## config.mk

```make
export PLATFORM = ihp-sg13g2
export DESIGN_NAME = phy_rx_lane
export DESIGN_NICKNAME = d
export VERILOG_FILES = /design/src/rtl/phy_rx_lane.sv
export SDC_FILE = /design/constraint.sdc
export NUM_CORES = 1
export LEC_CHECK = 0
export BUFFER_PORTS_ARGS = -buffer_cell sg13g2_buf_2
export CORE_MARGIN = 24
export CORE_UTILIZATION = 45
export DETAILED_ROUTE_END_ITERATION = 7
export PLACE_DENSITY = 0.74
export SLEW_MARGIN = 20
export SYNTH_ARGS = -nofsm -noshare
export SYNTH_HDL_FRONTEND = slang
export SYNTH_SLANG_ARGS = --single-unit
export TNS_END_PERCENT = 5
```

## constraint.sdc

```tcl
create_clock -name clk -period 2.2 [get_ports clk]
set_input_delay 0 -clock clk [delete_from_list [all_inputs] [get_ports clk]]
set_output_delay 0 -clock clk [all_outputs]
set_load 0.01 [all_outputs]
```

## src/rtl/phy_rx_lane.sv

```systemverilog
// Purpose : serial receive lane. Finds byte alignment on a repeated COM
//           character and assembles the following data bytes into 32-bit words.
// Latency : valid_out rises on the edge that samples the last bit of the 4th data byte.
// Backpr. : none. The serial line cannot be stalled, and every output is a registered strobe/level.
//
// Ports:
//   clk          single clock, one serial bit sampled per rising edge
//   reset        asynchronous, active-high
//   in_rx_serial serial data, MSB of each byte first
//   data_out     last completed word; the first byte received sits in [31:24]
//   valid_out    one-cycle strobe, data_out has just been updated
//   active       high once the lane has locked (sticky until reset)
//   word_err     one-cycle pulse when a COM interrupts a partial word
module phy_rx_lane #(
    parameter logic [7:0] COM          = 8'hBC,
    parameter int         BC_TO_ACTIVE = 4
) (
    input  logic        clk,
    input  logic        reset,
    input  logic        in_rx_serial,
    output logic [31:0] data_out,
    output logic        valid_out,
    output logic        active,
    output logic        word_err
);

    typedef enum logic [1:0] {
        ST_SEARCH  = 2'd0,
        ST_ALIGNED = 2'd1,
        ST_ACTIVE  = 2'd2
    } state_t;

    localparam logic [3:0] LP_BC_TGT = 4'(BC_TO_ACTIVE);

    state_t      r_state;
    logic [7:0]  r_sr;
    logic [2:0]  r_bit_cnt;
    logic [3:0]  r_bc_cnt;
    logic [1:0]  r_byte_idx;
    logic [23:0] r_word;        // first three bytes of the word being built
    logic [31:0] r_data_out;
    logic        r_valid;
    logic        r_active;
    logic        r_word_err;

    state_t      w_state;
    logic [2:0]  w_bit_cnt;
    logic [3:0]  w_bc_cnt;
    logic [1:0]  w_byte_idx;
    logic [23:0] w_word;
    logic [31:0] w_data_out;
    logic        w_valid;
    logic        w_active;
    logic        w_word_err;

    logic [7:0]  w_new_byte;
    logic        w_is_com;
    logic        w_byte_done;

    // The byte as it stands once this edge's bit is shifted in.
    assign w_new_byte  = {r_sr[6:0], in_rx_serial};
    assign w_is_com    = (w_new_byte == COM);
    assign w_byte_done = (r_bit_cnt == 3'd7);

    always_ff @(posedge clk or posedge reset) begin
        if (reset) begin
            r_state    <= ST_SEARCH;
            r_sr       <= 8'h00;
            r_bit_cnt  <= 3'd0;
            r_bc_cnt   <= 4'd0;
            r_byte_idx <= 2'd0;
            r_word     <= 24'h0;
            r_data_out <= 32'h0;
            r_valid    <= 1'b0;
            r_active   <= 1'b0;
            r_word_err <= 1'b0;
        end else begin
            r_state    <= w_state;
            r_sr       <= w_new_byte;
            r_bit_cnt  <= w_bit_cnt;
            r_bc_cnt   <= w_bc_cnt;
            r_byte_idx <= w_byte_idx;
            r_word     <= w_word;
            r_data_out <= w_data_out;
            r_valid    <= w_valid;
            r_active   <= w_active;
            r_word_err <= w_word_err;
        end
    end

    always_comb begin
        w_state    = r_state;
        w_bit_cnt  = r_bit_cnt + 3'd1;
        w_bc_cnt   = r_bc_cnt;
        w_byte_idx = r_byte_idx;
        w_word     = r_word;
        w_data_out = r_data_out;
        w_valid    = 1'b0;
        w_active   = r_active;
        w_word_err = 1'b0;

        case (r_state)
            ST_SEARCH: begin
                // Sliding-window hunt: every edge is a candidate byte boundary.
                w_bit_cnt = 3'd0;
                if (w_is_com) begin
                    w_bc_cnt = 4'd1;
                    if (LP_BC_TGT == 4'd1) begin
                        w_state  = ST_ACTIVE;
                        w_active = 1'b1;
                    end else begin
                        w_state = ST_ALIGNED;
                    end
                end
            end

            ST_ALIGNED: begin
                if (w_byte_done) begin
                    if (w_is_com) begin
                        w_bc_cnt = r_bc_cnt + 4'd1;
                        if ((r_bc_cnt + 4'd1) == LP_BC_TGT) begin
                            w_state  = ST_ACTIVE;
                            w_active = 1'b1;
                        end
                    end else begin
                        // Alignment was a false hit; start hunting again.
                        w_state  = ST_SEARCH;
                        w_bc_cnt = 4'd0;
                    end
                end
            end

            ST_ACTIVE: begin
                if (w_byte_done) begin
                    if (!w_is_com) begin
                        case (r_byte_idx)
                            2'd0:    w_word[23:16] = w_new_byte;
                            2'd1:    w_word[15:8]  = w_new_byte;
                            2'd2:    w_word[7:0]   = w_new_byte;
                            default: begin
                                w_data_out = {r_word, w_new_byte};
                                w_valid    = 1'b1;
                            end
                        endcase
                        // Two-bit index wraps 3 -> 0 on word completion.
                        w_byte_idx = r_byte_idx + 2'd1;
                    end else if (r_byte_idx != 2'd0) begin
                        // Idle character inside a word: drop the partial word.
                        w_word_err = 1'b1;
                        w_byte_idx = 2'd0;
                    end
                end
            end

            default: begin
                w_state = ST_SEARCH;
            end
        endcase
    end

    assign data_out  = r_data_out;
    assign valid_out = r_valid;
    assign active    = r_active;
    assign word_err  = r_word_err;

endmodule

```

## ihp-sg13g2_excerpts/config.mk

```make
# Some lines of ihp-sg13g2/config.mk
# A value set with ?= is a default, which the design's own settings replace.
export DONT_USE_CELLS += \
sg13g2_lgcp_1 \
sg13g2_sighold \
sg13g2_slgcp_1 \
sg13g2_dfrbp_2
export MIN_ROUTING_LAYER    ?= Metal2
export MAX_ROUTING_LAYER    ?= Metal5
```

## ihp-sg13g2_excerpts/tech.lef

```lef
# Some lines of ihp-sg13g2/lef/sg13g2_tech.lef
LAYER Metal2
  TYPE ROUTING ;
  DIRECTION VERTICAL ;
  PITCH 0.48 ;
  WIDTH 0.20 ;
END Metal2
LAYER Metal3
  TYPE ROUTING ;
  DIRECTION HORIZONTAL ;
  PITCH 0.42 ;
  WIDTH 0.20 ;
END Metal3
LAYER Metal4
  TYPE ROUTING ;
  DIRECTION VERTICAL ;
  PITCH 0.48 ;
  WIDTH 0.20 ;
END Metal4
LAYER Metal5
  TYPE ROUTING ;
  DIRECTION HORIZONTAL ;
  PITCH 0.42 ;
  WIDTH 0.20 ;
END Metal5
# Some lines of ihp-sg13g2/lef/sg13g2_stdcell.lef
SITE CoreSite
  CLASS CORE ;
  SIZE 0.48 BY 3.78 ;
END CoreSite
```

## ihp-sg13g2_excerpts/setRC.tcl

```tcl
# Some lines of ihp-sg13g2/setRC.tcl
# kohm/um and pF/um, for estimates until the routed wires are extracted.
set_layer_rc -layer Metal2 -resistance 2.53519E-03 -capacitance 1.69121E-04
set_layer_rc -layer Metal3 -resistance 1.54329E-03 -capacitance 1.82832E-04
set_layer_rc -layer Metal4 -resistance 6.31424E-04 -capacitance 1.66454E-04
set_layer_rc -layer Metal5 -resistance 6.84051E-04 -capacitance 8.57431E-05
set_wire_rc -signal -resistance 2.07259E-03 -capacitance 1.73072E-04
set_wire_rc -clock -resistance 2.48603E-03 -capacitance 1.44812E-04
```

## ihp-sg13g2_excerpts/cells.lib

```liberty
/* Excerpt of the cell library that the flow read, with its values unchanged. It holds, for a
   selection of cell families, the type with the most total area after synthesis of run 1. Some
   cells of the worst setup path after synthesis of run 1 are included. Delay tables are given for
   some arcs of that path, cut to the rows and columns near its slews and loads. Everything else is
   left out. */
/* ihp-sg13g2/lib/sg13g2_stdcell_typ_1p20V_25C.lib */
library (sg13g2_stdcell_typ_1p20V_25C) {
  delay_model : table_lookup;
  capacitive_load_unit (1,pf);
  leakage_power_unit : "1pW";
  time_unit : "1ns";
  voltage_unit : "1V";
  nom_temperature : 25;
  nom_voltage : 1.2;
  operating_conditions (sg13g2_stdcell_typ_1p20V_25C) {
    process : 1;
    temperature : 25;
    voltage : 1.2;
  }
  lu_table_template (TIMING_DELAY_7x7ds1) {
    variable_1 : input_net_transition;
    variable_2 : total_output_net_capacitance;
  }
  cell (sg13g2_buf_16) {
    area : 45.36;
    cell_leakage_power : 1385.39;
    pin (X) {
      direction : "output";
      function : "A";
      max_capacitance : 4.8;
    }
    pin (A) {
      direction : "input";
      capacitance : 0.0170499;
      rise_capacitance : 0.0173358;
      fall_capacitance : 0.016764;
    }
  }
  cell (sg13g2_buf_4) {
    area : 14.5152;
    pin (X) {
      direction : "output";
      function : "A";
      max_capacitance : 1.2;
      timing () {
        related_pin : "A";
        timing_sense : positive_unate;
        timing_type : combinational;
        cell_fall (TIMING_DELAY_7x7ds1) {
          index_1 ("0.0186, 0.0966");
          index_2 ("0.001, 0.0936");
          values ( \
            "0.0624446, 0.126646", \
            "0.0998451, 0.165055" \
          );
        }
      }
    }
    pin (A) {
      direction : "input";
      capacitance : 0.00370215;
      rise_capacitance : 0.0038592;
      fall_capacitance : 0.00354511;
    }
  }
  cell (sg13g2_dfrbpq_1) {
    area : 48.9888;
    cell_leakage_power : 510.516;
    pin (Q) {
      direction : "output";
      function : "IQ";
      max_capacitance : 0.3;
      timing () {
        related_pin : "CLK";
        timing_sense : non_unate;
        timing_type : rising_edge;
        cell_rise (TIMING_DELAY_7x7ds1) {
          index_1 ("0.0186, 0.0966");
          index_2 ("0.001, 0.0234");
          values ( \
            "0.156312, 0.221556", \
            "0.193883, 0.259702" \
          );
        }
      }
    }
    pin (CLK) {
      direction : "input";
      capacitance : 0.00276968;
      rise_capacitance : 0.00296935;
      fall_capacitance : 0.00253673;
    }
    pin (D) {
      direction : "input";
      capacitance : 0.00141962;
      rise_capacitance : 0.00140953;
      fall_capacitance : 0.00142972;
    }
    pin (RESET_B) {
      direction : "input";
      capacitance : 0.00508666;
      rise_capacitance : 0.00509659;
      fall_capacitance : 0.00507838;
    }
    ff (IQ,IQN) {
      clear : "RESET_B'";
      clocked_on : "CLK";
      next_state : "D";
    }
  }
  cell (sg13g2_mux2_1) {
    area : 18.144;
    cell_leakage_power : 246.339;
    pin (X) {
      direction : "output";
      function : "(!S*A0)+(S*A1)";
      max_capacitance : 0.3;
    }
    pin (A0) {
      direction : "input";
      capacitance : 0.00278055;
      rise_capacitance : 0.00282301;
      fall_capacitance : 0.00273808;
    }
    pin (A1) {
      direction : "input";
      capacitance : 0.00288461;
      rise_capacitance : 0.0029269;
      fall_capacitance : 0.00284232;
    }
    pin (S) {
      direction : "input";
      capacitance : 0.00505031;
      rise_capacitance : 0.00509659;
      fall_capacitance : 0.00500403;
    }
  }
  cell (sg13g2_nand3_1) {
    area : 9.072;
    pin (Y) {
      direction : "output";
      function : "!(A*B*C)";
      max_capacitance : 0.3;
      timing () {
        related_pin : "B";
        timing_sense : negative_unate;
        timing_type : combinational;
        cell_fall (TIMING_DELAY_7x7ds1) {
          index_1 ("0.0186, 0.0966");
          index_2 ("0.001, 0.0234, 0.039");
          values ( \
            "0.0533148, 0.188643, 0.281644", \
            "0.0793009, 0.223065, 0.316535" \
          );
        }
      }
    }
    pin (A) {
      direction : "input";
      capacitance : 0.00287977;
      rise_capacitance : 0.00291574;
      fall_capacitance : 0.0028438;
    }
    pin (B) {
      direction : "input";
      capacitance : 0.00300949;
      rise_capacitance : 0.00311491;
      fall_capacitance : 0.00290407;
    }
    pin (C) {
      direction : "input";
      capacitance : 0.00297917;
      rise_capacitance : 0.00310025;
      fall_capacitance : 0.00285809;
    }
  }
  cell (sg13g2_nor2_1) {
    area : 7.2576;
    cell_leakage_power : 82.9235;
    pin (Y) {
      direction : "output";
      function : "!(A+B)";
      max_capacitance : 0.3;
    }
    pin (A) {
      direction : "input";
      capacitance : 0.00304068;
      rise_capacitance : 0.00301218;
      fall_capacitance : 0.00306918;
    }
    pin (B) {
      direction : "input";
      capacitance : 0.00291906;
      rise_capacitance : 0.00299277;
      fall_capacitance : 0.00284534;
    }
  }
  cell (sg13g2_nor4_2) {
    area : 21.7728;
    pin (Y) {
      direction : "output";
      function : "!(A+B+C+D)";
      max_capacitance : 0.6;
      timing () {
        related_pin : "D";
        timing_sense : negative_unate;
        timing_type : combinational;
        cell_rise (TIMING_DELAY_7x7ds1) {
          index_1 ("0.0186, 0.0966");
          index_2 ("0.001, 0.0468");
          values ( \
            "0.0622659, 0.339914", \
            "0.0865372, 0.365531" \
          );
        }
      }
    }
    pin (A) {
      direction : "input";
      capacitance : 0.00575888;
      rise_capacitance : 0.00569235;
      fall_capacitance : 0.0058254;
    }
    pin (B) {
      direction : "input";
      capacitance : 0.00571716;
      rise_capacitance : 0.00569981;
      fall_capacitance : 0.0057345;
    }
    pin (C) {
      direction : "input";
      capacitance : 0.00567206;
      rise_capacitance : 0.00570015;
      fall_capacitance : 0.00564397;
    }
    pin (D) {
      direction : "input";
      capacitance : 0.00553397;
      rise_capacitance : 0.00571868;
      fall_capacitance : 0.00534926;
    }
  }
  cell (sg13g2_or2_1) {
    area : 9.072;
    pin (X) {
      direction : "output";
      function : "(A+B)";
      max_capacitance : 0.3;
      timing () {
        related_pin : "A";
        timing_sense : positive_unate;
        timing_type : combinational;
        cell_fall (TIMING_DELAY_7x7ds1) {
          index_1 ("0.0186, 0.0966");
          index_2 ("0.001, 0.0234");
          values ( \
            "0.0927283, 0.157376", \
            "0.122088, 0.187558" \
          );
        }
      }
    }
    pin (A) {
      direction : "input";
      capacitance : 0.00246875;
      rise_capacitance : 0.0024593;
      fall_capacitance : 0.00247819;
    }
    pin (B) {
      direction : "input";
      capacitance : 0.00229712;
      rise_capacitance : 0.00234896;
      fall_capacitance : 0.00224527;
    }
  }
}
```

=== Cells and area after synthesis of run 1, for the excerpt's cell types ===
{| class="wikitable"
|+ Cells by type
! library cell !! count !! area (um2)
|-
| dfrbpq_1 || 77 || 3,772.1
|-
| mux2_1 || 56 || 1,016.1
|-
| buf_16 || 3 || 136.1
|-
| nor2_1 || 8 || 58.1
|-
| nand3_1 || 6 || 54.4
|-
| buf_4 || 2 || 29.0
|-
| nor4_2 || 1 || 21.8
|-
| or2_1 || 1 || 9.1
|-
| other types (26) || 54 || 569.6
|-
| all cells || 208 || 5,666.3
|}

=== Worst setup path after synthesis of run 1, arc by arc ===
No wires, ideal clock.

* Kind: register -> register
* Clock arrival at the launching flip-flop: 0.0000 ns

{| class="wikitable"
|+ Arcs
! library cell !! arc !! edge in and out !! input slew (ns) !! fanout !! load (pF) !! cell delay (ns)
|-
| dfrbpq_1 || CLK->Q || rise->rise || 0.0000 || 4 || 0.0143 || 0.1861
|-
| nand3_1 || B->Y || rise->fall || 0.0683 || 2 || 0.0066 || 0.1052
|-
| buf_4 || A->X || fall->fall || 0.0840 || 10 || 0.0276 || 0.1125
|-
| or2_1 || A->X || fall->fall || 0.0376 || 2 || 0.0084 || 0.1212
|-
| nor4_2 || D->Y || fall->rise || 0.0440 || 9 || 0.0435 || 0.3280
|-
| mux2_1 || S->X || rise->fall || 0.4169 || 1 || 0.0014 || 0.2376
|}

* Arrival time: 1.0906 ns
* Required time: 2.0777 ns
* Slack: 0.9872 ns

==> impl_metrics.tcl, run 1 <==
set metrics [dict create \
    status "complete, but fails checks" \
    violations "fanout limit" \
    wl_metal4_um 94 \
    yosysUniqueCellTypes 34 \
    finalNetCount 278 \
    holdWs_ps 35.1 \
    hold_class "primary input to async pin" \
    start_kind "register" \
    grt_max_degree 17 \
    post_cts_resized 0 \
    required_ps 2410 \
    grtUsageTotal_pct 4.47 \
    rsz0062_at_grt "false" \
    htree_levels 4 \
    critical_path_buf_inv_count 1 \
    die_h_um 160 \
    cts-buffers-inserted 17 \
    metal2_length_um 4370 \
    cts-root-buf "buf_4" \
    yosysSeqAreaShare_pct 66.6 \
    critPathTopFamily "simple AND/OR/NAND/NOR gates" \
    cts_buffer_depth 2 \
    viasPerCell 6.33 \
    slew_viol_final 0 \
    antenna_left 0 \
    syn2layout_area_growth_pct 12.1 \
    final-hold-violation-count 0 \
    nFillCells 638 \
    wirelength_um 8030 \
    ys.warnings.count 1 \
    antenna_cells 0 \
    end_kind "register" \
    vdd_drop_max_v 0.00363 \
    ys_ff_latch 77 \
    core_area_um2 12300 \
    grt_pass1_wl_um 12900 \
    seqCellArea_um2 3770 \
    slowest_delay_ps 330 \
    dieArea_um2 25700 \
    nWellTaps 0 \
    gp_congestion 0.501 \
    crit_type "register to register" \
    synthFlopType "dfrbpq_1" \
    grt_pass1_vias 1882 \
    static-leakage-power_uw 0.414 \
    slowest_stage "and4_1" \
    syn-num-nets 211 \
    clock_latency_ps 330 \
    synth.avg_cell_area_um2 27.2 \
    vias 1748 \
    path_clk_slew_ps 30 \
    synth_area_um2 5670 \
    detail_route.first_pass.iterations 5 \
    wl_per_cell_um 29.1 \
    tightest_slew_ps 345 \
    start_util_pct 46.2 \
    cts_setup_buffers 0 \
    setup_tns_ps 0 \
    slew_headroom_pct 86.2 \
    grt_overflow 0 \
    hpwlAfterDp_um 5770 \
    power_density_nw_per_um2 481 \
    post-route-util_pct 51.8 \
    drt-initial-drc-count 96 \
    rows 29 \
    drc 0 \
    cp_cell_sequence "nand3_1, nor2_1, and4_1, buf_1, mux2_1" \
    fmax_ghz 0.656 \
    fin_crit_ps 1520 \
    cts_sinks 77 \
    drv_fanout 1 \
    setup_viol 0 \
    ios 38 \
    drive_gt1_share_pct 21.4 \
    multi_input_area_um2 1660 \
    synthCells 208 \
    finClkSkew_ps 3.51 \
    cts_tree "done" \
    portBuffers 37 \
    route.metal3.wl_um 3560 \
    worstPathArrival_ps 1730 \
    maxCapViolCount 0 \
    worstPathMaxFanout 8 \
    die_x_um 160 \
    antenna_found_initial 0 \
    fin_crit_sh_pct 69.3 \
]
cell usage after synthesis, types with 3 or more instances:
cell type  count  share of area, %
o21ai_1        5              0.80
nand3_1        6              0.96
and2_1         4              0.64
nand2_1        5              0.64
mux2_1        56                18
nand4_1        4              0.77
dfrbpq_1      77                67
nor3_1         3              0.48
inv_1          3              0.29
nand2b_1       3              0.48
buf_16         3               2.4
nor2b_1        3              0.48
nor2_1         8               1.0
worst paths after layout:
| kind | startpoint | end | slack (ps) | depth (start not counted) |
|---|---|---|---|---|
| max in group asynchronous | reset | r_word[20] | 1630 | 4 |
| min reg2reg | r_sr[3] | r_sr[4] | 260 | 0 |
| min in group clk | in_rx_serial | r_sr[0] | 180 | 2 |
| max | r_bit_cnt[0] | data_out[16] | 680 | 5 |
| min | reset | r_bit_cnt[2] | 40 | 2 |
| max reg2reg | r_bit_cnt[0] | data_out[16] | 680 | 5 |
layer usage:
| layer | part of all wire, % | vias up | GRT usage [%] |
|---|---|---|---|
| Metal1 | - | 938 | - |
| Metal2 | 54 | 790 | 11.1 |
| Metal3 | 44 | 20 | 7.23 |
| Metal4 | 1.2 | 0 | 0 |
| Metal5 | 0 | - | 0 |
layout make-up:
| type | count | share of cell area [%] |
|---|---|---|
| sequential | 77 | 59.4 |
| clock inverter | 3 | 0.257 |
| timing repair buffer | 57 | 7.71 |
| clock buffer | 17 | 6.17 |
| multi-input combinational | 119 | 26.2 |
| inverter | 3 | 0.257 |
state kept, by name, summed over array words and instances, names as in the netlist:
| register | flops |
|---|---|
| data_out | 32 |
| r_word | 24 |
| r_sr | 7 |
| r_bc_cnt | 4 |
| r_bit_cnt | 3 |
| r_byte_idx | 2 |
| r_state | 2 |
| active | 1 |
| valid_out | 1 |
| word_err | 1 |
through the flow:
stage	setup WS [ps]	power [µW]	cells	cell area [µm²]
after floorplan	654	2110	208	5670
after global placement	729	2180	255	5930
after detailed placement	650	2180	255	5930
after CTS	642	3080	276	6350
after global routing	512	3150	276	6350
final	675	3050	276	6350
where the power goes:
part | internal (µW) | switching [µW] | total (µW)
clock | 551 | 345 | 896
sequential | 1990 | 40.1 | 2030
combinational | 75.1 | 56.0 | 131
cells in the final DEF, fill, tap and decap left out, types with 4 or more instances in the layout:
cell type,n
and2_1,4
mux2_1,56
o21ai_1,5
nand4_1,4
nand2_1,5
inv_1,6
nand3_1,6
dfrbpq_1,77
buf_8,16
buf_1,19
nor2_1,8
buf_2,37
repair_timing:
action	CTS	global route
hold buffers	1	0
hold endpoints to repair	5	0
endpoints found under the setup margin	0	0
logic make-up after synthesis:
kind of cell	count (synthesis)	share of synthesized area, %
AND/OR/NAND/NOR	49	8.58
AO/OA/AOI/OAI	11	1.98
flip-flops	77	66.6
multiplexers	57	18.3
buffers and inverters	12	4.07
XOR/XNOR	2	0.512
(Power assumes the default switching activity.)
==> inputs of run 2 (changes only) <==
- clock period: 2.2 -> 1.59 ns (I/O delays scaled with it)
==> run 2 against run 1 <==
Effect of this change: the flow still finishes with violations (fanout limit); final cell count rose by 2.5%; worst hold slack improved by 140 ps; global-route usage rose by 0.054 points; sequential cell count did not move; clock power rose by 38%; clock-buffer cell count did not move; non-clock buffer count rose by 7; utilization rose by 0.52 points; die area did not move; maximum frequency rose by 7.2%; largest cell class unchanged; largest power group unchanged.
==> impl_metrics.tcl, run 2 (same netlist as run 1, synthesis figures left out) <==
set metrics [dict create \
    grt_overflow 0 \
    fin_crit_ps 1420 \
    cts_buffer_depth 2 \
    setup_viol 0 \
    drive_gt1_share_pct 21.6 \
    static-leakage-power_uw 0.410 \
    fin_ws_ps 168 \
    portBuffers 37 \
    start_util_pct 46.2 \
    antenna_left 0 \
    hpwlAfterDp_um 6100 \
    detail_route.first_pass.iterations 4 \
    hold_class "primary input to register" \
    cts_tree "done" \
    rsz0062_at_grt "false" \
    cts-buffers-inserted 17 \
    place_ws_ps 176 \
    antenna_found_initial 0 \
    largest_reg_flops 32 \
    ios 38 \
    final-hold-violation-count 0 \
    dieArea_um2 25700 \
    gp_congestion 0.497 \
    end_kind "register" \
    vdd_drop_max_v 0.0111 \
    cts_setup_buffers 0 \
    vias 1764 \
    core_area_um2 12300 \
    wl_per_cell_um 29.0 \
    viasPerCell 6.23 \
    required_ps 1800 \
    finalNetCount 285 \
    final_common_cell "dfrbpq_1" \
    maxCapViolCount 0 \
    clock_latency_ps 330 \
    tightest_slew_ps 553 \
    start_kind "register" \
    slowest_stage "and4_1" \
    cts-root-buf "buf_4" \
    slew_headroom_pct 78.0 \
    slowest_delay_ps 260 \
    status "complete, but fails checks" \
    grt_pass1_wl_um 12900 \
    mostFrequentLayoutCells "dfrbpq_1 (77), mux2_1 (56), buf_2 (39)" \
    fin_crit_sh_pct 89.4 \
    drc 0 \
    violations "fanout limit" \
    wirelength_um 8210 \
    grt_max_degree 17 \
    die_x_um 160 \
    htree_levels 4 \
    setup_tns_ps 0 \
    worstPathMaxFanout 8 \
    drt-initial-drc-count 96 \
    rows 29 \
    power_density_nw_per_um2 659 \
    finClkSkew_ps 3.07 \
    antenna_cells 0 \
    die_h_um 160 \
    slew_viol_final 0 \
    path_clk_slew_ps 30 \
    crit_type "register to register" \
    nFillCells 646 \
    fmax_ghz 0.703 \
    grtUsageTotal_pct 4.53 \
    cp_cell_sequence "nand4_1, or3_1, buf_1, and4_1, mux2_1" \
    drv_fanout 1 \
    holdWs_ps 172 \
    syn2layout_area_growth_pct 13.2 \
    grt_pass1_vias 1936 \
    nWellTaps 0 \
    worstPathArrival_ps 1630 \
    cts_sinks 77 \
]
==> run 2: cell count changes in the layout (fill, tap and decap cells not counted), sizes merged <==
cell / change
dlygate4sd3: +1
buf: +6
==> run 2: metrics by stage <==
stage / util (%) / cells / total power (µW) / instance area (µm²)
4_1_cts: 52.3 / 283 / 4260 / 6410
6_report: 52.3 / 283 / 4230 / 6410
2_1_floorplan: - / 208 / 2920 / 5670
3_5_place_dp: 48.7 / 261 / 3020 / 5970
3_3_place_gp: 48.7 / 261 / 3010 / 5970
5_1_grt: 52.3 / 283 / 4360 / 6410
==> run 2: worst paths after layout <==
path / slack [ps] / end / depth (start not counted) / start
setup reg to reg: 170 / r_word[0] / 5 / r_sr[2]
setup / recovery: 170 / r_word[0] / 5 / r_sr[2]
max in group asynchronous: 700 / r_word[22] / 5 / reset
min in group asynchronous: 380 / r_word[1] / 3 / reset
hold / removal: 170 / r_sr[0] / 2 / in_rx_serial
hold reg to reg: 260 / r_sr[1] / 0 / r_sr[0]
==> run 2: per-layer routing <==
metal	GRT usage, %	routed length (µm)	vias up
Metal1	-	-	953
Metal2	11.4	4480	797
Metal3	7.16	3690	14
Metal4	0	32	0
Metal5	0	0	-
==> run 2: power breakdown <==
group	internal (µW)	total, µW	switching [µW]
registers	2750	2810	56.0
logic	107	188	81.2
clock network	763	1240	472
total	3620	4230	610
==> run 2: worst max-delay path: cells and delay by family (launching register included) <==
family        cells  cell delay, ps
mux               1             180
simple gates      3             710
flops             1             250
buf+inv           1             160
==> run 2: what timing repair did <==
item | CTS | global route
hold endpoints to repair | 8 | 0
gates resized for setup | 0 | 0
hold buffers | 2 | 0
==> run 2: area by class of cell <==
class,count,area [µm²],share of cell area (%)
repair buffers,64,553,8.63
clock inverters,3,16.3,0.255
multi-input cells,119,1660,25.9
clock buffers,17,392,6.11
inverters,3,16.3,0.255
flip-flops and latches,77,3770,58.8
